This design was run with modified .lib files in place of the original ASAP7 PDK's. Gate delays, capacitances and power were changed (see the excerpt below), so these are not the results of the original ASAP7. The PDK's .lef, .gds and wire RC files are unchanged.

===== config.mk =====
export PLATFORM = asap7
export DESIGN_NAME = data_mem_arbiter
export DESIGN_NICKNAME = d
export VERILOG_FILES = /design/src/rtl/data_mem_arbiter.sv
export SDC_FILE = /design/constraint.sdc
export NUM_CORES = 1
export LEC_CHECK = 0
export BUFFER_PORTS_ARGS = -buffer_cell BUFx4_ASAP7_75t_R
export CORE_ASPECT_RATIO = 0.6
export CORE_MARGIN = 1
export CORE_UTILIZATION = 40
export CORNER = TC
export DETAILED_ROUTE_END_ITERATION = 8
export HOLD_SLACK_MARGIN = 8.0
export PLACE_DENSITY = 0.71
export REMOVE_ABC_BUFFERS = 1
export SLEW_MARGIN = 20
export SYNTH_ARGS = -nofsm -noshare
export SYNTH_HDL_FRONTEND = slang
export SYNTH_SLANG_ARGS = --single-unit
export TC_NLDM_LIB_FILES = /design/modified/asap7sc7p5t_AO_RVT_TT_nldm_211120.lib /design/modified/asap7sc7p5t_INVBUF_RVT_TT_nldm_220122.lib /design/modified/asap7sc7p5t_OA_RVT_TT_nldm_211120.lib /design/modified/asap7sc7p5t_SIMPLE_RVT_TT_nldm_211120.lib /design/modified/asap7sc7p5t_SEQ_RVT_TT_nldm_220123.lib

===== constraint.sdc =====
# times in ps, capacitances in fF
create_clock -name clk -period 255 [get_ports clk]
set_input_delay 25.5 -clock clk [delete_from_list [all_inputs] [get_ports clk]]
set_output_delay 25.5 -clock clk [all_outputs]
set_load 5 [all_outputs]

===== src/rtl/data_mem_arbiter.sv =====
// Two-port arbiter in front of the single-port DataMemory. Port 0 (CPU) has priority,
// and port 1 (debug/loader) is protected from starvation by a consecutive-grant counter.
module data_mem_arbiter #(
  parameter int unsigned ADDR_LIMIT = 4096,
  parameter int unsigned MAX_CONSEC = 4
) (
  input  logic        clk,
  input  logic        rst_n,
  input  logic        m0_req_valid,
  output logic        m0_req_ready,
  input  logic        m0_req_we,
  input  logic [31:0] m0_req_addr,
  input  logic [31:0] m0_req_wdata,
  output logic        m0_rsp_valid,
  output logic [31:0] m0_rsp_rdata,
  output logic        m0_rsp_err,
  input  logic        m1_req_valid,
  output logic        m1_req_ready,
  input  logic        m1_req_we,
  input  logic [31:0] m1_req_addr,
  input  logic [31:0] m1_req_wdata,
  output logic        m1_rsp_valid,
  output logic [31:0] m1_rsp_rdata,
  output logic        m1_rsp_err,
  output logic        mem_read,
  output logic        mem_write,
  output logic [31:0] mem_address,
  output logic [31:0] mem_write_data,
  input  logic [31:0] mem_read_data
);

  // state  | meaning
  // IDLE   | nothing in flight, accept window open
  // ACCESS | latched request drives DataMemory for one cycle
  // RESP   | response pulse to the latched port, accept window open
  typedef enum logic [1:0] {IDLE = 2'd0, ACCESS = 2'd1, RESP = 2'd2} state_t;

  localparam logic [3:0]  MAX_CNT  = 4'(MAX_CONSEC);
  localparam logic [31:0] ADDR_LIM = 32'(ADDR_LIMIT);

  state_t      state_q, state_d;
  logic [3:0]  cnt_q, cnt_d;
  logic        id_q, id_d;
  logic        we_q, we_d;
  logic [31:0] addr_q, addr_d;
  logic [31:0] wdata_q, wdata_d;
  logic        rsp0_valid_q, rsp0_valid_d;
  logic        rsp1_valid_q, rsp1_valid_d;
  logic [31:0] rsp_rdata_q, rsp_rdata_d;
  logic        rsp_err_q, rsp_err_d;

  logic accept_win;
  logic grant0;
  logic grant1;
  logic accept;
  logic legal;

  assign accept_win = (state_q == IDLE) || (state_q == RESP);
  assign grant1     = m1_req_valid && (!m0_req_valid || (cnt_q == MAX_CNT));
  assign grant0     = m0_req_valid && !grant1;
  assign accept     = accept_win && (m0_req_valid || m1_req_valid);
  assign legal      = (addr_q[1:0] == 2'b00) && (addr_q < ADDR_LIM);

  // State register
  always_ff @(posedge clk or negedge rst_n) begin
    if (!rst_n) begin
      state_q <= IDLE;
    end else begin
      state_q <= state_d;
    end
  end

  // Next-state logic
  always_comb begin
    state_d = state_q;
    case (state_q)
      IDLE, RESP: state_d = accept ? ACCESS : IDLE;
      ACCESS:     state_d = RESP;
      default:    state_d = IDLE;
    endcase
  end

  // Request latch, fairness counter and response capture
  always_comb begin
    id_d    = id_q;
    we_d    = we_q;
    addr_d  = addr_q;
    wdata_d = wdata_q;
    cnt_d   = cnt_q;
    if (accept) begin
      id_d    = grant1;
      we_d    = grant1 ? m1_req_we    : m0_req_we;
      addr_d  = grant1 ? m1_req_addr  : m0_req_addr;
      wdata_d = grant1 ? m1_req_wdata : m0_req_wdata;
      if (grant1 || !m1_req_valid) begin
        cnt_d = 4'd0;
      end else if (cnt_q != 4'hF) begin
        cnt_d = cnt_q + 4'd1;
      end
    end
    rsp0_valid_d = (state_q == ACCESS) && !id_q;
    rsp1_valid_d = (state_q == ACCESS) && id_q;
    rsp_rdata_d  = ((state_q == ACCESS) && legal && !we_q) ? mem_read_data : 32'd0;
    rsp_err_d    = (state_q == ACCESS) && !legal;
  end

  always_ff @(posedge clk or negedge rst_n) begin
    if (!rst_n) begin
      cnt_q        <= 4'd0;
      id_q         <= 1'b0;
      we_q         <= 1'b0;
      addr_q       <= 32'd0;
      wdata_q      <= 32'd0;
      rsp0_valid_q <= 1'b0;
      rsp1_valid_q <= 1'b0;
      rsp_rdata_q  <= 32'd0;
      rsp_err_q    <= 1'b0;
    end else begin
      cnt_q        <= cnt_d;
      id_q         <= id_d;
      we_q         <= we_d;
      addr_q       <= addr_d;
      wdata_q      <= wdata_d;
      rsp0_valid_q <= rsp0_valid_d;
      rsp1_valid_q <= rsp1_valid_d;
      rsp_rdata_q  <= rsp_rdata_d;
      rsp_err_q    <= rsp_err_d;
    end
  end

  // Outputs; rst_n gating keeps ready and mem_write quiet while reset is held
  always_comb begin
    m0_req_ready   = rst_n && accept_win && grant0;
    m1_req_ready   = rst_n && accept_win && grant1;
    mem_read       = 1'b0;
    mem_write      = 1'b0;
    mem_address    = 32'd0;
    mem_write_data = 32'd0;
    if ((state_q == ACCESS) && legal) begin
      mem_read       = !we_q;
      mem_write      = we_q && rst_n;
      mem_address    = addr_q;
      mem_write_data = we_q ? wdata_q : 32'd0;
    end
    m0_rsp_valid = rsp0_valid_q;
    m0_rsp_rdata = rsp0_valid_q ? rsp_rdata_q : 32'd0;
    m0_rsp_err   = rsp0_valid_q && rsp_err_q;
    m1_rsp_valid = rsp1_valid_q;
    m1_rsp_rdata = rsp1_valid_q ? rsp_rdata_q : 32'd0;
    m1_rsp_err   = rsp1_valid_q && rsp_err_q;
  end

endmodule

===== asap7_excerpts/config.mk =====
# Some lines of asap7/config.mk
# The design's config.mk overrides what is set with ?=.
export DONT_USE_CELLS          = *x1p*_ASAP7* *xp*_ASAP7*
export DONT_USE_CELLS          += SDF* ICG*
export PLACE_DENSITY ?= 0.60
export MIN_ROUTING_LAYER       ?= M2
export MIN_CLK_ROUTING_LAYER   ?= M4
export MAX_ROUTING_LAYER       ?= M7

===== asap7_excerpts/tech.lef =====
# Some lines of asap7/lef/asap7_tech_1x_201209.lef
LAYER M2
  TYPE ROUTING ;
  DIRECTION HORIZONTAL ;
  WIDTH 0.018 ;
  PITCH 0.045 0.036 ;
END M2
LAYER M3
  TYPE ROUTING ;
  DIRECTION VERTICAL ;
  PITCH 0.036 ;
  WIDTH 0.018 ;
END M3
LAYER M4
  TYPE ROUTING ;
  DIRECTION HORIZONTAL ;
  PITCH 0.048 ;
  WIDTH 0.024 ;
END M4
LAYER M5
  TYPE ROUTING ;
  DIRECTION VERTICAL ;
  PITCH 0.048 ;
  WIDTH 0.024 ;
END M5
LAYER M6
  TYPE ROUTING ;
  DIRECTION HORIZONTAL ;
  PITCH 0.064 ;
  WIDTH 0.032 ;
END M6
LAYER M7
  TYPE ROUTING ;
  DIRECTION VERTICAL ;
  PITCH 0.064 ;
  WIDTH 0.032 ;
  TYPE ROUTING ;
  DIRECTION VERTICAL ;
END M7
# Some lines of asap7/lef/asap7sc7p5t_28_R_1x_220121a.lef
SITE asap7sc7p5t
  CLASS CORE ;
  SIZE 0.054 BY 0.270 ;
END asap7sc7p5t

===== asap7_excerpts/setRC.tcl =====
# Some lines of asap7/setRC.tcl
# kohm/um and fF/um, for estimates until the routed wires are extracted.
set_layer_rc -layer M2 -resistance 4.62311E-02 -capacitance 1.84542E-01
set_layer_rc -layer M3 -resistance 3.63251E-02 -capacitance 1.53955E-01
set_layer_rc -layer M4 -resistance 2.03083E-02 -capacitance 1.89434E-01
set_layer_rc -layer M5 -resistance 1.93005E-02 -capacitance 1.71593E-01
set_layer_rc -layer M6 -resistance 1.18619E-02 -capacitance 1.76146E-01
set_layer_rc -layer M7 -resistance 1.25311E-02 -capacitance 1.47030E-01
set_wire_rc -signal -resistance 3.23151E-02 -capacitance 1.73323E-01
set_wire_rc -clock -resistance 5.13971E-02 -capacitance 1.44549E-01

===== asap7_excerpts/modified/cells.lib =====
/* modified .lib: these are not the original PDK's values */
/* An excerpt, not the whole library; the values are the modified ones that the flow read. It holds,
   for a selection of cell families, the type with the most total area after synthesis (run 1). It
   also covers part of the worst setup path after layout (run 1). Delay tables are given for some
   arcs of that path, cut to the rows and columns near its slews and loads. Where several tables fit
   an arc's edges, the slowest sets its delay; tables that set no delay on this path are left out.
   The other tables are samples, cut to their first index points. All files have the units and
   conditions of the first. Other cells, attributes and tables are omitted. */
/* /design/modified/asap7sc7p5t_AO_RVT_TT_nldm_211120.lib (modified) */
library (asap7sc7p5t_AO_RVT_TT_nldm_211120) {
  delay_model : table_lookup;
  capacitive_load_unit (1,ff);
  leakage_power_unit : "1pW";
  time_unit : "1ps";
  voltage_unit : "1V";
  nom_voltage : 0.7;
  lu_table_template (delay_template_7x7_x1) {
    variable_1 : input_net_transition;
    variable_2 : total_output_net_capacitance;
  }
  power_lut_template (power_template_7x7_x1) {
    variable_1 : input_transition_time;
    variable_2 : total_output_net_capacitance;
  }
  cell (AO221x1_ASAP7_75t_R) {
    area : 0.1458;
    leakage_power () {
      value : 162.498;
    }
    pin (Y) {
      direction : output;
      function : "(A1 * A2) + (B1 * B2) + (C)";
      timing () {
        related_pin : "A1";
        timing_sense : positive_unate;
        timing_type : combinational;
        cell_rise (delay_template_7x7_x1) {
          index_1 ("5, 10");
          index_2 ("0.72, 1.44, 2.88");
          values ( \
            "17.5518, 20.1602, 24.6326", \
            "18.5394, 21.1456, 25.6176" \
          );
        }
      }
      internal_power () {
        related_pin : "C";
        when : "(!A1 * !A2 * !B1 * !B2)";
        rise_power (power_template_7x7_x1) {
          index_1 ("5, 10");
          index_2 ("0.72, 1.44");
          values ( \
            "0.0722878, 0.0751944", \
            "0.070551, 0.0733329" \
          );
        }
      }
    }
    pin (A1) {
      direction : input;
      capacitance : 0.453034;
    }
    pin (A2) {
      direction : input;
      capacitance : 0.420102;
    }
    pin (B1) {
      direction : input;
      capacitance : 0.497123;
    }
    pin (B2) {
      direction : input;
      capacitance : 0.465556;
    }
    pin (C) {
      direction : input;
      capacitance : 0.462392;
    }
  }
}
/* /design/modified/asap7sc7p5t_INVBUF_RVT_TT_nldm_220122.lib (modified) */
library (asap7sc7p5t_INVBUF_RVT_TT_nldm_211120) {
  lu_table_template (delay_template_7x7_x1) {
    variable_1 : input_net_transition;
    variable_2 : total_output_net_capacitance;
  }
  cell (BUFx2_ASAP7_75t_R) {
    area : 0.0729;
    leakage_power () {
      value : 189.632;
    }
    pin (Y) {
      direction : output;
      function : "A";
    }
    pin (A) {
      direction : input;
      capacitance : 0.55565;
    }
  }
  cell (BUFx4_ASAP7_75t_R) {
    area : 0.10206;
    pin (Y) {
      direction : output;
      function : "A";
      timing () {
        related_pin : "A";
        timing_sense : positive_unate;
        timing_type : combinational;
        cell_rise (delay_template_7x7_x1) {
          index_1 ("5, 10");
          index_2 ("2.88, 5.76");
          values ( \
            "16.1559, 18.7568", \
            "17.278, 19.9931" \
          );
        }
      }
    }
    pin (A) {
      direction : input;
      capacitance : 0.560301;
    }
  }
  cell (INVx1_ASAP7_75t_R) {
    area : 0.04374;
    leakage_power () {
      value : 50.6472;
    }
    pin (Y) {
      direction : output;
      function : "!A";
      timing () {
        related_pin : "A";
        timing_sense : negative_unate;
        timing_type : combinational;
        cell_rise (delay_template_7x7_x1) {
          index_1 ("5, 10");
          index_2 ("0.72, 1.44");
          values ( \
            "6.14736, 8.75871", \
            "7.74243, 10.3382" \
          );
        }
      }
    }
    pin (A) {
      direction : input;
      capacitance : 0.533138;
    }
  }
}
/* /design/modified/asap7sc7p5t_OA_RVT_TT_nldm_211120.lib (modified) */
library (asap7sc7p5t_OA_RVT_TT_nldm_211120) {
  lu_table_template (delay_template_7x7_x1) {
    variable_1 : input_net_transition;
    variable_2 : total_output_net_capacitance;
  }
  power_lut_template (power_template_7x7_x1) {
    variable_1 : input_transition_time;
    variable_2 : total_output_net_capacitance;
  }
  cell (OA211x2_ASAP7_75t_R) {
    area : 0.11664;
    leakage_power () {
      value : 255.098;
    }
    pin (Y) {
      direction : output;
      function : "(A1 * B * C) + (A2 * B * C)";
      internal_power () {
        related_pin : "C";
        when : "(!A1 * A2 * B)";
        rise_power (power_template_7x7_x1) {
          index_1 ("5, 10");
          index_2 ("1.44, 2.88, 5.76");
          values ( \
            "0.171504, 0.177137, 0.184335", \
            "0.169708, 0.175468, 0.18316" \
          );
        }
      }
    }
    pin (A1) {
      direction : input;
      capacitance : 0.502735;
    }
    pin (A2) {
      direction : input;
      capacitance : 0.532415;
    }
    pin (B) {
      direction : input;
      capacitance : 0.405626;
    }
    pin (C) {
      direction : input;
      capacitance : 0.416588;
    }
  }
  cell (OA21x2_ASAP7_75t_R) {
    area : 0.10206;
    pin (Y) {
      direction : output;
      function : "(A1 * B) + (A2 * B)";
      timing () {
        related_pin : "B";
        timing_sense : positive_unate;
        timing_type : combinational;
        when : "(A1 * !A2)";
        cell_rise (delay_template_7x7_x1) {
          index_1 ("5, 10");
          index_2 ("1.44, 2.88, 5.76");
          values ( \
            "15.255, 17.8293, 22.2948", \
            "16.0605, 18.6337, 23.1088" \
          );
        }
      }
    }
    pin (A1) {
      direction : input;
      capacitance : 0.571325;
    }
    pin (A2) {
      direction : input;
      capacitance : 0.602438;
    }
    pin (B) {
      direction : input;
      capacitance : 0.589834;
    }
  }
}
/* /design/modified/asap7sc7p5t_SIMPLE_RVT_TT_nldm_211120.lib (modified) */
library (asap7sc7p5t_SIMPLE_RVT_TT_nldm_211120) {
  lu_table_template (delay_template_7x7_x1) {
    variable_1 : input_net_transition;
    variable_2 : total_output_net_capacitance;
  }
  cell (AND3x1_ASAP7_75t_R) {
    area : 0.08748;
    leakage_power () {
      value : 82.6232;
    }
    pin (Y) {
      direction : output;
      function : "(A * B * C)";
      timing () {
        related_pin : "C";
        timing_sense : positive_unate;
        timing_type : combinational;
        cell_rise (delay_template_7x7_x1) {
          index_1 ("40, 80, 160");
          index_2 ("0.72, 1.44");
          values ( \
            "16.7839, 19.0018", \
            "19.3617, 21.6262", \
            "23.0133, 25.3962" \
          );
        }
      }
    }
    pin (A) {
      direction : input;
      capacitance : 0.695911;
    }
    pin (B) {
      direction : input;
      capacitance : 0.652558;
    }
    pin (C) {
      direction : input;
      capacitance : 0.651702;
    }
  }
  cell (NAND2x1_ASAP7_75t_R) {
    area : 0.08748;
    leakage_power () {
      value : 101.271;
    }
    pin (Y) {
      direction : output;
      function : "(!A) + (!B)";
      timing () {
        related_pin : "A";
        timing_sense : negative_unate;
        timing_type : combinational;
        cell_rise (delay_template_7x7_x1) {
          index_1 ("5, 10, 20");
          index_2 ("0.72, 1.44");
          values ( \
            "10.4809, 13.4747", \
            "12.2134, 15.3055", \
            "15.9082, 18.942" \
          );
        }
      }
    }
    pin (A) {
      direction : input;
      capacitance : 0.990183;
    }
    pin (B) {
      direction : input;
      capacitance : 0.990331;
    }
  }
  cell (NOR2x1_ASAP7_75t_R) {
    area : 0.08748;
    leakage_power () {
      value : 77.9597;
    }
    pin (Y) {
      direction : output;
      function : "(!A * !B)";
      timing () {
        related_pin : "A";
        timing_sense : negative_unate;
        timing_type : combinational;
        cell_rise (delay_template_7x7_x1) {
          index_1 ("5, 10");
          index_2 ("0.72, 1.44");
          values ( \
            "9.21118, 11.9957", \
            "10.7035, 13.51" \
          );
        }
      }
    }
    pin (A) {
      direction : input;
      capacitance : 1.20163;
    }
    pin (B) {
      direction : input;
      capacitance : 1.22062;
    }
  }
  cell (OR3x1_ASAP7_75t_R) {
    area : 0.08748;
    leakage_power () {
      value : 138.301;
    }
    pin (Y) {
      direction : output;
      function : "(A) + (B) + (C)";
      timing () {
        related_pin : "A";
        timing_sense : positive_unate;
        timing_type : combinational;
        cell_rise (delay_template_7x7_x1) {
          index_1 ("5, 10");
          index_2 ("0.72, 1.44");
          values ( \
            "9.0472, 11.1282", \
            "10.1867, 12.2637" \
          );
        }
      }
    }
    pin (A) {
      direction : input;
      capacitance : 0.703896;
    }
    pin (B) {
      direction : input;
      capacitance : 0.658144;
    }
    pin (C) {
      direction : input;
      capacitance : 0.658484;
    }
  }
  cell (TIEHIx1_ASAP7_75t_R) {
    area : 0.04374;
    leakage_power () {
      value : 0.876833;
    }
    pin (H) {
      direction : output;
      function : "1";
    }
  }
}
/* /design/modified/asap7sc7p5t_SEQ_RVT_TT_nldm_220123.lib (modified) */
library (asap7sc7p5t_SEQ_RVT_TT_nldm_220123) {
  lu_table_template (delay_template_7x7) {
    variable_1 : input_net_transition;
    variable_2 : total_output_net_capacitance;
  }
  power_lut_template (passive_power_template_7x1) {
    variable_1 : input_transition_time;
  }
  cell (DFFASRHQNx1_ASAP7_75t_R) {
    area : 0.37908;
    leakage_power () {
      value : 401.091;
    }
    pin (QN) {
      direction : output;
      function : "IQN";
      timing () {
        related_pin : "CLK";
        timing_sense : non_unate;
        timing_type : rising_edge;
        cell_rise (delay_template_7x7) {
          index_1 ("20, 40");
          index_2 ("1.44, 2.88");
          values ( \
            "48.0233, 54.6732", \
            "52.3626, 59.021" \
          );
        }
      }
    }
    pin (CLK) {
      direction : input;
      capacitance : 0.444383;
      internal_power () {
        when : "(!D * !RESETN * !SETN * !QN)";
        rise_power (passive_power_template_7x1) {
          index_1 ("5, 10");
          values ( \
            "0.205601, 0.203363" \
          );
        }
      }
    }
    pin (D) {
      direction : input;
      capacitance : 0.539212;
    }
    pin (RESETN) {
      direction : input;
      capacitance : 0.710198;
    }
    pin (SETN) {
      direction : input;
      capacitance : 1.03627;
    }
    ff (IQN,IQNN) {
      clear : "!SETN";
      clocked_on : "CLK";
      next_state : "!D";
      preset : "!RESETN";
    }
  }
}

(results with the modified .lib)
* Yosys cells after proc, flatten, opt, wreduce, memory -nomap -nowiden
Cells that the tools add are included.
Storage, ports and cells: register bits 107, logic and storage cells 61
Cells by class: reduce and logical (&&, ||, !) cells 30, eq/ne operators 4, add/sub/neg operators 1, $lt $le $gt $ge 1, mux-type cells 15
Operators by type and width (number):
- $mux 32 | 8
- $lt 32x13->1 const B | 1
- $logic_and 1x1->1 | 15
- $mux 4 | 2
- $logic_not 1->1 | 6
- $add 4x1->4 const B | 1
- $eq 4x3->1 const B | 1
- $logic_not 2->1 | 2
- $logic_or 1x1->1 | 4
- $mux 1 | 4
- $ne 4x4->1 const B | 1
- $pmux 2 s2 | 1
- $eq 2x1->1 const B | 1
- $eq 2x2->1 const B | 1
- $reduce_and 2->1 | 1
- $reduce_bool 2->1 | 1
- $reduce_or 2->1 | 1

* Logic depth before layout (Yosys ltp)
Gate-level depths: netlist (run 1).
word-level depth 6, gate-level depth with buffers 7, depth with buffers taken out 4

* Least setup slack after synthesis (run 1)
OpenSTA, ideal clock, no wires.
path type reg2out, start point reg cnt_q[3], end point out m1_req_ready, slack 52.0 ps, required time 229.5 ps, arrival 177.5 ps, stages on the path, launching flop included 7, cells stage by stage DFFASRHQNx1 NAND2x1 OR3x1 NAND2x1 BUFx2 BUFx2 AND4x1
On the way: word-level cells in the longest chain between the ends 4
RTL lines:
- from (decl) | line 42 | logic [3:0] cnt_q, cnt_d;
- from (signal assigned) | line 119 | cnt_q <= cnt_d;
- $eq 4x3->1 | line 59 | assign grant1 = m1_req_valid && (!m0_req_valid || (cnt_q == MAX_CNT));
- $logic_or 1x1->1 | line 59
- $logic_and 1x1->1 | line 59
- $logic_and 1x1->1 | line 134 | m1_req_ready = rst_n && accept_win && grant1;
- to (decl) | line 18 | output logic m1_req_ready,
Every way passes these cells.

* Worst setup path in the final report (run 1)
start point reg state_q[0], end point out m0_req_ready
On the way: word-level cells in the longest chain between the ends 4, elaborated cells between the ends (all ways) 5, those cells by class 1 x eq/ne; 4 x reduce/logical
RTL lines:
- from (decl) | line 41 | state_t state_q, state_d;
- from (signal assigned) | line 69 | state_q <= state_d;
- $eq 2x2->1 / $logic_not 2->1 (equally long branches) | line 58 | assign accept_win = (state_q == IDLE) || (state_q == RESP);
- $logic_or 1x1->1 * | line 58
- $logic_and 1x1->1 * (2 in a row) | line 133 | m0_req_ready = rst_n && accept_win && grant0;
- to (decl) | line 10 | output logic m0_req_ready,
Mark *: on every way between the ends. The rest lies on a longest branch, timed or not.

* The excerpt's cells in the synthesized netlist (run 1)
Instances and area:
- DFFASRHQNx1 | number 107, area 40.562 um^2
- AO221x1 | number 65, area 9.477 um^2
- OA211x2 | number 65, area 7.582 um^2
- BUFx2 | number 92, area 6.707 um^2
- NOR2x1 | number 76, area 6.648 um^2
- AND3x1 | number 70, area 6.124 um^2
- INVx1 | number 74, area 3.237 um^2
- NAND2x1 | number 4, area 0.350 um^2
- OR3x1 | number 4, area 0.350 um^2
- OA21x2 | number 3, area 0.306 um^2
- TIEHIx1 | number 1, area 0.044 um^2
- types not in the excerpt (15) | number 97, area 10.483 um^2
- all cells | number 658, area 91.869 um^2

* Slew, load and delay along the final worst setup path (run 1)
Extracted parasitics: loads include the wires, and delays are computed at the effective capacitance, not at the whole load.
Launch: path type reg2out, launch clock arrival 46.8 ps
Arc by arc:
- DFFASRHQNx1 | arc CLK to QN, transitions rise to rise, input wire delay 0.0 ps, slew at the input 23.0 ps, fanout 3, output load 2.01 fF, cell delay 51.2 ps, arrival at the output 98.0 ps
- BUFx3 | arc A to Y, transitions rise to rise, input wire delay 0.2 ps, slew at the input 24.9 ps, fanout 69, output load 59.40 fF, cell delay 60.2 ps, arrival at the output 158.4 ps
- AND3x1 | arc C to Y, transitions rise to rise, input wire delay 8.5 ps, slew at the input 136.5 ps, fanout 1, output load 0.65 fF, cell delay 21.7 ps, arrival at the output 188.6 ps
- OA21x2 | arc B to Y, transitions rise to rise, input wire delay 0.0 ps, slew at the input 8.2 ps, fanout 1, output load 0.69 fF, cell delay 14.4 ps, arrival at the output 203.1 ps
- BUFx4 | arc A to Y, transitions rise to rise, input wire delay 0.1 ps, slew at the input 7.8 ps, fanout 1, output load 5.13 fF, cell delay 18.6 ps, arrival at the output 221.8 ps
End of the path: arrival 222.2 ps, required time 229.5 ps, slack 7.3 ps

(results with the modified .lib)
==> flow_results.xml, run 1 <==
<?xml version="1.0" encoding="UTF-8"?>
<metrics>
  <group name="setup_path">
    <metric name="path_max_fanout" unit="">69</metric>
    <metric name="setup.worst_path.start_class" unit="">register</metric>
    <metric name="data_arrival_time_at_the_worst_slack_endpoint" unit="ps">222</metric>
    <metric name="critPathRequiredTime" unit="ps">230</metric>
    <metric name="timing.setup.critical_path_class" unit="">register to output port</metric>
    <metric name="kind_of_end_point_of_the_critical_path" unit="">output port</metric>
  </group>
  <group name="pwr">
    <metric name="power_density_relative_to_cell_area" unit="nW/µm²">7420</metric>
    <metric name="combinationalPowerShare" unit="%">37.2</metric>
    <metric name="max-vdd-ir-drop" unit="µV">3300</metric>
    <metric name="net-switching-power" unit="µW">429</metric>
    <metric name="p_int" unit="µW">578</metric>
    <metric name="fraction_of_power_spent_switching_nets" unit="%">42.6</metric>
    <metric name="clockPowerShare" unit="%">24.0</metric>
    <metric name="seqPwrFrac" unit="%">38.7</metric>
    <metric name="cellLeakagePower" unit="µW">0.148</metric>
  </group>
  <group name="detailed_routing">
    <metric name="wl_m3" unit="µm">1210</metric>
    <metric name="antenna_violating_nets_left" unit="">0</metric>
    <metric name="route.layer.m2.wl" unit="µm">1060</metric>
    <metric name="wl_m4" unit="µm">428</metric>
    <metric name="vias" unit="">8769</metric>
    <metric name="wirelength" unit="µm">2860</metric>
    <metric name="detail_route.drc_violations" unit="">0</metric>
    <metric name="route.detailed.vias_per_inst" unit="">7.15</metric>
    <metric name="wl_per_cell" unit="µm">2.33</metric>
    <metric name="detail_route.first_pass.iterations" unit="">4</metric>
    <metric name="drt_iter0_drc" unit="">325</metric>
  </group>
  <group name="sta">
    <metric name="max_clock_freq" unit="GHz">4.04</metric>
    <metric name="max-slew-margin-rel" unit="%">37.1</metric>
    <metric name="timing.final.crit_share" unit="%">97.1</metric>
    <metric name="worst-slew-pin-transition" unit="ps">201</metric>
    <metric name="skew" unit="ps">4.71</metric>
    <metric name="post-route-min-period" unit="ps">248</metric>
    <metric name="timing.final.hold_violations" unit="">0</metric>
    <metric name="total_neg_setup_slack" unit="ps">0</metric>
    <metric name="slew_limit_fails" unit="">0</metric>
    <metric name="holdWs" unit="ps">13.0</metric>
    <metric name="setup_viol_count_final" unit="">0</metric>
  </group>
  <group name="global_routing">
    <metric name="global_route.usage.total" unit="%">11.6</metric>
    <metric name="first_global_vias" unit="">7907</metric>
    <metric name="grt_total_ovfl" unit="">0</metric>
    <metric name="grt_pass1_wl" unit="µm">4330</metric>
    <metric name="grt_max_degree" unit="">83</metric>
  </group>
  <group name="floorplanning">
    <metric name="die_area" unit="µm²">296</metric>
    <metric name="io_pins" unit="">302</metric>
    <metric name="placeableCoreArea" unit="µm²">226</metric>
    <metric name="dieWidth" unit="µm">21.6</metric>
    <metric name="die-height" unit="µm">13.7</metric>
    <metric name="placementRows" unit="">43</metric>
    <metric name="start_util" unit="%">40.6</metric>
  </group>
  <group name="cells_and_area">
    <metric name="num-nets-final" unit="">1302</metric>
    <metric name="n_antenna_cell" unit="">0</metric>
    <metric name="final_area" unit="µm²">136</metric>
    <metric name="fillerInstances" unit="">1142</metric>
    <metric name="area_delta_synth_final" unit="%">47.7</metric>
    <metric name="final_core_utilization" unit="%">59.9</metric>
    <metric name="layout.cells.non_filler" unit="">1227</metric>
    <metric name="layout_common_cells" unit="">283 x BUFx4, 133 x BUFx2, 107 x DFFASRHQNx1, 107 x TIEHIx1, 76 x NOR2x1</metric>
    <metric name="most_frequent_standard_cell_in_the_layout_excluding_fill_and_tap_cells" unit="">BUFx4</metric>
    <metric name="drive_above_1_share" unit="%">49.4</metric>
  </group>
  <group name="clock_tree">
    <metric name="clkSlewWorstSetupHoldPaths" unit="ps">23</metric>
    <metric name="clockBufferDepth" unit="">2</metric>
    <metric name="cts-buffers-inserted" unit="">9</metric>
    <metric name="cts_tree" unit="">built</metric>
    <metric name="clockRootBuffer" unit="">BUFx4</metric>
    <metric name="worst_skew_pair.late_latency" unit="ps">47</metric>
    <metric name="cts.sinks" unit="">107</metric>
    <metric name="cts_htree_levels" unit="">3</metric>
  </group>
  <group name="placement">
    <metric name="hpwl" unit="µm">1960</metric>
    <metric name="numPlacedInstances" unit="">1072</metric>
    <metric name="place_area" unit="µm²">123</metric>
    <metric name="routability_cong" unit="">0.575</metric>
    <metric name="placement.io_buffers" unit="">279</metric>
  </group>
  <group name="synthesis">
    <metric name="synth_top_area_share" unit="%">44.2</metric>
    <metric name="synth.cell_area" unit="µm²">91.9</metric>
    <metric name="synthesis.area_per_instance" unit="µm²">0.140</metric>
    <metric name="ys_ff_latch" unit="">107</metric>
    <metric name="synth_sequential_area_ratio" unit="%">44.2</metric>
    <metric name="synthTopCellsByArea" unit="">DFFASRHQNx1 44%, AO221x1 10%, OA211x2 8.3%</metric>
    <metric name="yosysTopAreaCell" unit="">DFFASRHQNx1</metric>
    <metric name="ys_warn_count" unit="">1</metric>
    <metric name="netlist_instances" unit="">658</metric>
    <metric name="synth.lib_cells_used.distinct" unit="">26</metric>
  </group>
  <group name="flow_run">
    <metric name="maxcap_violations" unit="">0</metric>
  </group>
  <group name="min_path">
    <metric name="holdCritPathClass" unit="">input pin to register</metric>
  </group>
  <group name="outcome">
    <metric name="status" unit="">finished, final reports clean</metric>
  </group>
</metrics>
## critical path, stage by stage, from the launching register on
cell and delay, ps:
DFFASRHQNx1 51, BUFx3 60, AND3x1 22, OA21x2 14, BUFx4 19
## power groups by stage
stage / combinational [µW] / sequential [µW] / clock, µW
floorplan: 204 / 418 / 0
global placement: 343 / 394 / 0
detailed placement: 342 / 396 / 0
CTS: 371 / 390 / 247
global route: 395 / 393 / 262
finish: 375 / 390 / 242
## layout make-up
type	count	area (µm²)	area share [%]
clock buffer	12	1.50	1.11
clock inverter	4	0.583	0.430
inverter	75	3.32	2.45
multi-input combinational	376	40.5	29.8
sequential	107	40.6	29.9
tap	86	2.51	1.85
tie	129	5.64	4.16
timing repair buffer	438	41.1	30.3
## what timing repair did
item	in CTS	in global routing
hold endpoints to repair	122	1
pin swaps	2	1
setup buffers	1	4
hold buffers	131	1
cloned	2	0
setup endpoints to repair	37	38
resized for setup	3	5
## metrics by stage
step | power, µW | worst slack (ps)
2_1_floorplan | 622 | -222
3_3_place_gp | 737 | 43.1
3_5_place_dp | 738 | 39.0
4_1_cts | 1010 | 1.04
5_1_grt | 1050 | -0.677
6_report | 1010 | 7.28
## state kept, by name, indices dropped and copies added (netlist names), 2 cells and up
signal and count:
addr_q 32, cnt_q 4, rsp_rdata_q 32, state_q 2
wdata_q 32
## routing by layer
metal / share of wire, % / vias up / track usage (%)
M1: - / 3164 / -
M2: 37 / 4589 / 28.0
M3: 42 / 803 / 19.9
M4: 15 / 213 / 5.75
M5: 5.4 / 0 / 3.91
M6: 0 / 0 / 0
M7: 0 / - / 0
## synth_stat cells
cell type    number
TIEHIx1           1
DFFASRHQNx1     107
AND5x2            1
INVx3             1
NAND3x2           1
NOR2x1           76
AOI21x1           2
AND2x2           35
AND3x1           70
INVx1            74
OR3x1             4
OA31x2            1
BUFx2            92
AND4x1            8
NAND2x1           4
AO21x1            3
AO221x1          65
BUFx3             2
AND5x1           33
TIELOx1           1
OAI21x1           2
OA211x2          65
OR2x2             1
BUFx6f            5
OA21x2            3
AO32x1            1
## cell families after synthesis
family                 Yosys count  synth area share, %
and+or+nand+nor                233                 23.8
buffers and inverters          174                 11.9
AOI/OAI and AO/OA              142                 20.1
DFF                            107                 44.2
other                            2               0.0952
## worst paths after layout
check	start	end	slack (ps)	depth (start not counted)
max	state_q[0]$_DFF_PN0_	m0_req_ready	7	4
min	mem_read_data[23]	rsp_rdata_q[23]$_DFF_PN0_	13	4
max reg2reg	cnt_q[3]$_DFFE_PN0P_	addr_q[18]$_DFFE_PN0P_	40	5
min reg2reg	id_q$_DFFE_PN0P_	m0_rsp_valid$_DFF_PN0_	41	1
max in group asynchronous	rst_n	addr_q[21]$_DFFE_PN0P_	171	4
min in group asynchronous	rst_n	addr_q[30]$_DFFE_PN0P_	18	4
No activity file was read; power rests on OpenSTA's default activity.
==> inputs of run 2 (changes only) <==
ABC_AREA = 1   (was unset)
PLACE_DENSITY = 0.7   (was 0.71)
(results with the modified .lib)
==> flow_results.xml, run 2 <==
<?xml version="1.0" encoding="UTF-8"?>
<metrics>
  <group name="synthesis">
    <metric name="synth.lib_cells_used.distinct" unit="">21</metric>
    <metric name="ys_warn_count" unit="">1</metric>
    <metric name="ys_top_cells_by_count" unit="">132 x AOI21x1, 109 x AND2x2, 107 x DFFASRHQNx1</metric>
    <metric name="synthMostInstantiatedCell" unit="">AOI21x1</metric>
    <metric name="synth.cell_area" unit="µm²">95.6</metric>
    <metric name="yosysTopAreaCell" unit="">DFFASRHQNx1</metric>
    <metric name="synth_ff_type" unit="">DFFASRHQNx1</metric>
    <metric name="ys_ff_latch" unit="">107</metric>
    <metric name="synthTopCellsByArea" unit="">DFFASRHQNx1 42%, AOI21x1 16%, AND2x2 10%</metric>
    <metric name="synth_top_area_share" unit="%">42.4</metric>
    <metric name="synth_sequential_area_ratio" unit="%">42.4</metric>
    <metric name="netlist_instances" unit="">726</metric>
    <metric name="synthesis.area_per_instance" unit="µm²">0.132</metric>
    <metric name="postSynth.asyncResetShare" unit="%">100</metric>
  </group>
  <group name="detailed_routing">
    <metric name="drt_iter0_drc" unit="">172</metric>
    <metric name="route.detailed.vias_per_inst" unit="">6.17</metric>
    <metric name="wl_per_cell" unit="µm">1.90</metric>
    <metric name="antenna_violating_nets_left" unit="">0</metric>
    <metric name="wirelength" unit="µm">2750</metric>
    <metric name="detail_route.drc_violations" unit="">0</metric>
    <metric name="vias" unit="">8929</metric>
    <metric name="detail_route.first_pass.iterations" unit="">4</metric>
  </group>
  <group name="global_routing">
    <metric name="grt_total_ovfl" unit="">0</metric>
    <metric name="grt_pass1_wl" unit="µm">4300</metric>
    <metric name="grt_max_degree" unit="">60</metric>
    <metric name="global_route.usage.total" unit="%">11.0</metric>
    <metric name="first_global_vias" unit="">8534</metric>
  </group>
  <group name="clock_tree">
    <metric name="cts_htree_levels" unit="">3</metric>
    <metric name="postCtsSetupBuffers" unit="">0</metric>
    <metric name="cts-buffers-inserted" unit="">9</metric>
    <metric name="clockBufferDepth" unit="">2</metric>
    <metric name="clockRootBuffer" unit="">BUFx4</metric>
    <metric name="cts_tree" unit="">built</metric>
    <metric name="clkSlewWorstSetupHoldPaths" unit="ps">20</metric>
    <metric name="cts.sinks" unit="">107</metric>
    <metric name="worst_skew_pair.late_latency" unit="ps">45</metric>
  </group>
  <group name="min_path">
    <metric name="holdCritPathClass" unit="">input pin to asynchronous set/reset pin</metric>
  </group>
  <group name="cells_and_area">
    <metric name="n_antenna_cell" unit="">0</metric>
    <metric name="multi_input_comb_area" unit="µm²">44.9</metric>
    <metric name="most_frequent_standard_cell_in_the_layout_excluding_fill_and_tap_cells" unit="">BUFx4</metric>
    <metric name="layout.cells.non_filler" unit="">1447</metric>
    <metric name="largestRegisters" unit="">addr_q: 32 flops, rsp_rdata_q: 32 flops, wdata_q: 32 flops</metric>
    <metric name="area_delta_synth_final" unit="%">56.7</metric>
    <metric name="register_cell_area_after_layout" unit="µm²">40.6</metric>
    <metric name="num-nets-final" unit="">1522</metric>
    <metric name="layout_common_cells" unit="">288 x BUFx4, 262 x BUFx2, 132 x AOI21x1, 108 x AND2x2</metric>
    <metric name="final_core_utilization" unit="%">63.3</metric>
    <metric name="drive_above_1_share" unit="%">51.8</metric>
    <metric name="fillerInstances" unit="">1323</metric>
  </group>
  <group name="setup_path">
    <metric name="path_max_fanout" unit="">43</metric>
    <metric name="worst_path_most_repeated_cell" unit="">AND2x2</metric>
    <metric name="slowest_stage_cell_on_the_critical_path" unit="">DFFASRHQNx1</metric>
    <metric name="timing.setup.critical_path_class" unit="">register to output port</metric>
    <metric name="data_arrival_time_at_the_worst_slack_endpoint" unit="ps">226</metric>
    <metric name="critPathRequiredTime" unit="ps">230</metric>
    <metric name="rr_worst_depth" unit="">8</metric>
    <metric name="path_buf_inv" unit="">2</metric>
    <metric name="max_stage_delay" unit="ps">50</metric>
    <metric name="setup.worst_path.start_class" unit="">register</metric>
    <metric name="crit_chain" unit="">AND2x2, AND2x2, AND2x2, AND3x4, BUFx10, AND4x1, BUFx4</metric>
    <metric name="kind_of_end_point_of_the_critical_path" unit="">output port</metric>
    <metric name="path_delay_family" unit="">simple AND/OR/NAND/NOR gates</metric>
    <metric name="worstSetupPathDepth" unit="">7</metric>
  </group>
  <group name="floorplanning">
    <metric name="dieWidth" unit="µm">22.0</metric>
    <metric name="placeableCoreArea" unit="µm²">237</metric>
    <metric name="die-height" unit="µm">14.0</metric>
    <metric name="placementRows" unit="">44</metric>
    <metric name="start_util" unit="%">40.4</metric>
    <metric name="io_pins" unit="">302</metric>
    <metric name="die_area" unit="µm²">307</metric>
  </group>
  <group name="placement">
    <metric name="placement.io_buffers" unit="">279</metric>
    <metric name="numPlacedInstances" unit="">1171</metric>
    <metric name="routability_cong" unit="">0.570</metric>
    <metric name="place_ws" unit="ps">56.1</metric>
    <metric name="hpwl" unit="µm">1990</metric>
  </group>
  <group name="flow_run">
    <metric name="maxcap_violations" unit="">0</metric>
  </group>
  <group name="pwr">
    <metric name="max-vdd-ir-drop" unit="µV">2930</metric>
    <metric name="cellLeakagePower" unit="µW">0.166</metric>
    <metric name="power_density_relative_to_cell_area" unit="nW/µm²">7350</metric>
  </group>
  <group name="sta">
    <metric name="timing.final.crit_share" unit="%">98.6</metric>
    <metric name="timing.final.hold_violations" unit="">0</metric>
    <metric name="fin_ws" unit="ps">3.60</metric>
    <metric name="max-slew-margin-rel" unit="%">55.8</metric>
    <metric name="max_clock_freq" unit="GHz">3.98</metric>
    <metric name="worst-slew-pin-transition" unit="ps">142</metric>
    <metric name="slew_limit_fails" unit="">0</metric>
    <metric name="post-route-min-period" unit="ps">251</metric>
    <metric name="setup_viol_count_final" unit="">0</metric>
    <metric name="grt_setup_unrepaired" unit="">true</metric>
    <metric name="skew" unit="ps">3.41</metric>
  </group>
  <group name="outcome">
    <metric name="status" unit="">finished, final reports clean</metric>
  </group>
</metrics>
==> run 2: cell count changes in the layout (fill, tap and decap cells not counted), sizes merged, moves of 52 or more <==
cell,before,now
AOI21,2,132
AND4,8,66
NAND2,4,65
OA211,65,0
AO221,65,0
BUF,450,582
AND2,35,109
AND3,70,18
==> run 2: cells by family (layout without fill, tap and decap cells) <==
logic type,count (synthesis),count (layout),share of synthesized area [%]
XOR/XNOR,3,3,0.503
other,2,129,0.0915
AO/OA/AOI/OAI,140,140,17.0
flip-flops,107,107,42.4
buffers and inverters,165,671,10.7
AND/OR/NAND/NOR,309,309,29.3
==> run 2: cell type report <==
cell class                      count  share of cell area [%]
Timing Repair Buffer              572                    34.0
Inverter                           85                    2.51
Multi-Input combinational cell    452                    30.0
Clock inverter                      4                   0.175
Sequential cell                   107                    27.1
Tap cell                           88                    1.71
Tie cell                          129                    3.77
Clock buffer                       10                   0.750
==> run 2: final timing paths <==
| check | start | endpoint | slack, ps |
|---|---|---|---|
| max in group asynchronous | rst_n | rsp_rdata_q[9]$_DFF_PN0_ | 189 |
| worst max-delay path | addr_q[18]$_DFFE_PN0P_ | mem_write_data[18] | 4 |
| worst max register to register | cnt_q[2]$_DFFE_PN0P_ | wdata_q[19]$_DFFE_PN0P_ | 40 |
| min in group clk | m1_req_addr[18] | addr_q[18]$_DFFE_PN0P_ | 12 |
| worst min register to register | cnt_q[2]$_DFFE_PN0P_ | cnt_q[2]$_DFFE_PN0P_ | 48 |
| worst min-delay path | rst_n | wdata_q[23]$_DFFE_PN0P_ | 10 |
==> run 2: power breakdown <==
group | leakage, µW | internal (µW) | switching, µW
registers | 0.0252 | 364 | 29.0
clock network | 0.00217 | 55.4 | 156
logic | 0.139 | 191 | 305
==> run 2: per-stage QoR <==
step | hold WS [ps] | instance area, µm² | setup TNS, ps | total power (µW)
finish | 9.69 | 150 | 0 | 1100
global route | 8.39 | 150 | -3.46 | 1150
CTS | -4.67 | 148 | 0 | 1090
detailed placement | 35.5 | 129 | 0 | 811
global placement | 35.4 | 129 | 0 | 807
floorplan | 8.99 | 94.7 | -12517 | 697
==> run 2: timing repair <==
action | 4_1_cts | 5_1_grt
hold endpoints to repair | 125 | 9
hold buffers | 240 | 22
gates resized for setup | 0 | 4
endpoints found under the setup margin | 0 | 26
==> run 2: per-layer routing <==
| layer | GRT usage (%) | up-vias | routed length, µm |
|---|---|---|---|
| M5 | 3.83 | 0 | 168 |
| M3 | 19.0 | 684 | 1170 |
| M7 | 0 | - | 0 |
| M4 | 5.30 | 203 | 369 |
| M2 | 26.4 | 4608 | 1050 |
| M1 | - | 3434 | - |
| M6 | 0 | 0 | 0 |
==> run 2: worst register-to-register path, stage by stage (launching register included) <==
cell	delay, ps
DFFASRHQNx1	57
INVx2	12
AND2x2	12
AOI21x1	13
NOR2x1	30
BUFx3	34
NAND2x1	23
AOI21x1	9
BUFx2	12
==> inputs of run 3 (changes only) <==
PLACE_DENSITY = 0.68   (was 0.7)
(results with the modified .lib)
==> flow_results.xml, run 3 (synthesis results as in run 2) <==
<?xml version="1.0" encoding="UTF-8"?>
<metrics>
  <group name="cells_and_area">
    <metric name="n_antenna_cell" unit="">0</metric>
    <metric name="num-nets-final" unit="">1513</metric>
    <metric name="final_core_utilization" unit="%">63.1</metric>
    <metric name="layout_common_cells" unit="">288 x BUFx4, 262 x BUFx2, 132 x AOI21x1, 109 x AND2x2</metric>
    <metric name="drive_above_1_share" unit="%">51.5</metric>
    <metric name="fillerInstances" unit="">1295</metric>
    <metric name="area_delta_synth_final" unit="%">56.3</metric>
    <metric name="final_area" unit="µm²">149</metric>
    <metric name="largestRegisters" unit="">addr_q: 32 flops, rsp_rdata_q: 32 flops, wdata_q: 32 flops</metric>
    <metric name="most_frequent_standard_cell_in_the_layout_excluding_fill_and_tap_cells" unit="">BUFx4</metric>
  </group>
  <group name="global_routing">
    <metric name="global_route.usage.total" unit="%">10.9</metric>
    <metric name="first_global_vias" unit="">8399</metric>
    <metric name="grt_pass1_wl" unit="µm">4280</metric>
    <metric name="grt_total_ovfl" unit="">0</metric>
    <metric name="grt_max_degree" unit="">78</metric>
  </group>
  <group name="sta">
    <metric name="skew" unit="ps">4.30</metric>
    <metric name="timing.final.crit_share" unit="%">96.5</metric>
    <metric name="max_clock_freq" unit="GHz">4.06</metric>
    <metric name="setup_viol_count_final" unit="">0</metric>
    <metric name="timing.final.hold_violations" unit="">0</metric>
    <metric name="post-route-min-period" unit="ps">246</metric>
    <metric name="worst-slew-pin-transition" unit="ps">134</metric>
    <metric name="grt_setup_unrepaired" unit="">false</metric>
    <metric name="max-slew-margin-rel" unit="%">58.1</metric>
    <metric name="slew_limit_fails" unit="">0</metric>
  </group>
  <group name="detailed_routing">
    <metric name="antenna_violating_nets_left" unit="">0</metric>
    <metric name="route.detailed.vias_per_inst" unit="">6.14</metric>
    <metric name="wirelength" unit="µm">2760</metric>
    <metric name="drt_iter0_drc" unit="">122</metric>
    <metric name="wl_per_cell" unit="µm">1.91</metric>
    <metric name="vias" unit="">8835</metric>
    <metric name="detail_route.first_pass.iterations" unit="">4</metric>
    <metric name="detail_route.drc_violations" unit="">0</metric>
  </group>
  <group name="floorplanning">
    <metric name="io_pins" unit="">302</metric>
    <metric name="die_area" unit="µm²">307</metric>
    <metric name="dieWidth" unit="µm">22.0</metric>
    <metric name="placementRows" unit="">44</metric>
    <metric name="die-height" unit="µm">14.0</metric>
    <metric name="placeableCoreArea" unit="µm²">237</metric>
    <metric name="start_util" unit="%">40.4</metric>
  </group>
  <group name="clock_tree">
    <metric name="clockBufferDepth" unit="">2</metric>
    <metric name="clkSlewWorstSetupHoldPaths" unit="ps">21</metric>
    <metric name="clockRootBuffer" unit="">BUFx4</metric>
    <metric name="postCtsSetupBuffers" unit="">0</metric>
    <metric name="cts-buffers-inserted" unit="">9</metric>
    <metric name="cts_tree" unit="">built</metric>
    <metric name="worst_skew_pair.late_latency" unit="ps">46</metric>
    <metric name="cts_htree_levels" unit="">3</metric>
    <metric name="cts.sinks" unit="">107</metric>
  </group>
  <group name="pwr">
    <metric name="cellLeakagePower" unit="µW">0.166</metric>
    <metric name="power_density_relative_to_cell_area" unit="nW/µm²">7480</metric>
    <metric name="max-vdd-ir-drop" unit="µV">3650</metric>
  </group>
  <group name="setup_path">
    <metric name="path_buf_inv" unit="">3</metric>
    <metric name="crit_path_start" unit="">state_q[0]$_DFF_PN0_</metric>
    <metric name="reg2reg_slack" unit="ps">32</metric>
    <metric name="data_arrival_time_at_the_worst_slack_endpoint" unit="ps">221</metric>
    <metric name="timing.setup.critical_path_class" unit="">register to output port</metric>
    <metric name="setup.worst_path.start_class" unit="">register</metric>
    <metric name="critPathRequiredTime" unit="ps">230</metric>
    <metric name="max_stage_delay" unit="ps">52</metric>
    <metric name="kind_of_end_point_of_the_critical_path" unit="">output port</metric>
    <metric name="path_delay_family" unit="">buffers and inverters</metric>
    <metric name="timing.rr.start" unit="">cnt_q[2]$_DFFE_PN0P_</metric>
    <metric name="path_max_fanout" unit="">19</metric>
    <metric name="slowest_stage_cell_on_the_critical_path" unit="">DFFASRHQNx1</metric>
    <metric name="crit_chain" unit="">INVx1, AND2x2, BUFx3, AND4x1, BUFx4</metric>
  </group>
  <group name="placement">
    <metric name="hpwl" unit="µm">1940</metric>
    <metric name="routability_cong" unit="">0.561</metric>
    <metric name="place_area" unit="µm²">128</metric>
    <metric name="placement.io_buffers" unit="">279</metric>
  </group>
  <group name="min_path">
    <metric name="worst_hold_startpoint" unit="">m1_req_wdata[27]</metric>
    <metric name="holdCritPathClass" unit="">input pin to register</metric>
  </group>
  <group name="outcome">
    <metric name="status" unit="">finished, final reports clean</metric>
  </group>
  <group name="flow_run">
    <metric name="maxcap_violations" unit="">0</metric>
  </group>
</metrics>
run 3: routing by layer:
layer,GRT usage (%),routed length (µm),up-vias
M6,0,0,0
M4,5.55,367,199
M7,0,0,-
M2,25.3,1040,4555
M3,19.3,1190,663
M5,3.55,157,0
M1,-,-,3418
run 3: cell type report:
type | count | area [µm²] | share of cell area, %
tie cells | 129 | 5.64 | 3.78
clock buffers | 13 | 1.68 | 1.12
well taps | 88 | 2.57 | 1.72
clock inverters | 3 | 0.131 | 0.0879
flip-flops and latches | 107 | 40.6 | 27.2
multi-input cells | 452 | 44.8 | 30.0
inverters | 85 | 3.76 | 2.52
repair buffers | 563 | 50.2 | 33.6
run 3: power breakdown:
group          leakage (µW)  total (µW)  internal (µW)  switching [µW]
sequential           0.0252         393            364            28.8
clock               0.00309         234           79.5             155
combinational         0.137         490            188             302
total                 0.166        1120            632             486
run 3: timing repair:
| item | CTS | global route |
|---|---|---|
| endpoints found under the hold margin | 104 | 10 |
| hold buffers | 238 | 24 |
| setup endpoints to repair | 0 | 27 |
| gates resized for setup | 0 | 5 |
run 3: tightest hold or removal path, cell delays in order:
cell     delay, ps
BUFx4           15
NAND2x1         12
AOI21x1          6
BUFx2           11
run 3: worst paths after layout:
path,to,cells after the start
max,mem_write_data[1],5
min,wdata_q[27]$_DFFE_PN0P_,4
max reg2reg,wdata_q[4]$_DFFE_PN0P_,8
min reg2reg,m1_rsp_valid$_DFF_PN0_,1
max in group asynchronous,rsp_rdata_q[8]$_DFF_PN0_,4
min in group asynchronous,rsp_rdata_q[5]$_DFF_PN0_,4
run 3: stage by stage:
stage               cells  hold WS (ps)  setup slack (ps)  TNS [ps]  power [µW]
floorplan             773          8.99              -172    -12517         697
global placement     1161          26.2              49.9         0         802
detailed placement   1161          26.2              50.2         0         805
CTS                  1415         -3.73              1.69         0        1110
global route         1440          8.53            0.0623         0        1160
finish               1440          11.0              8.91         0        1120
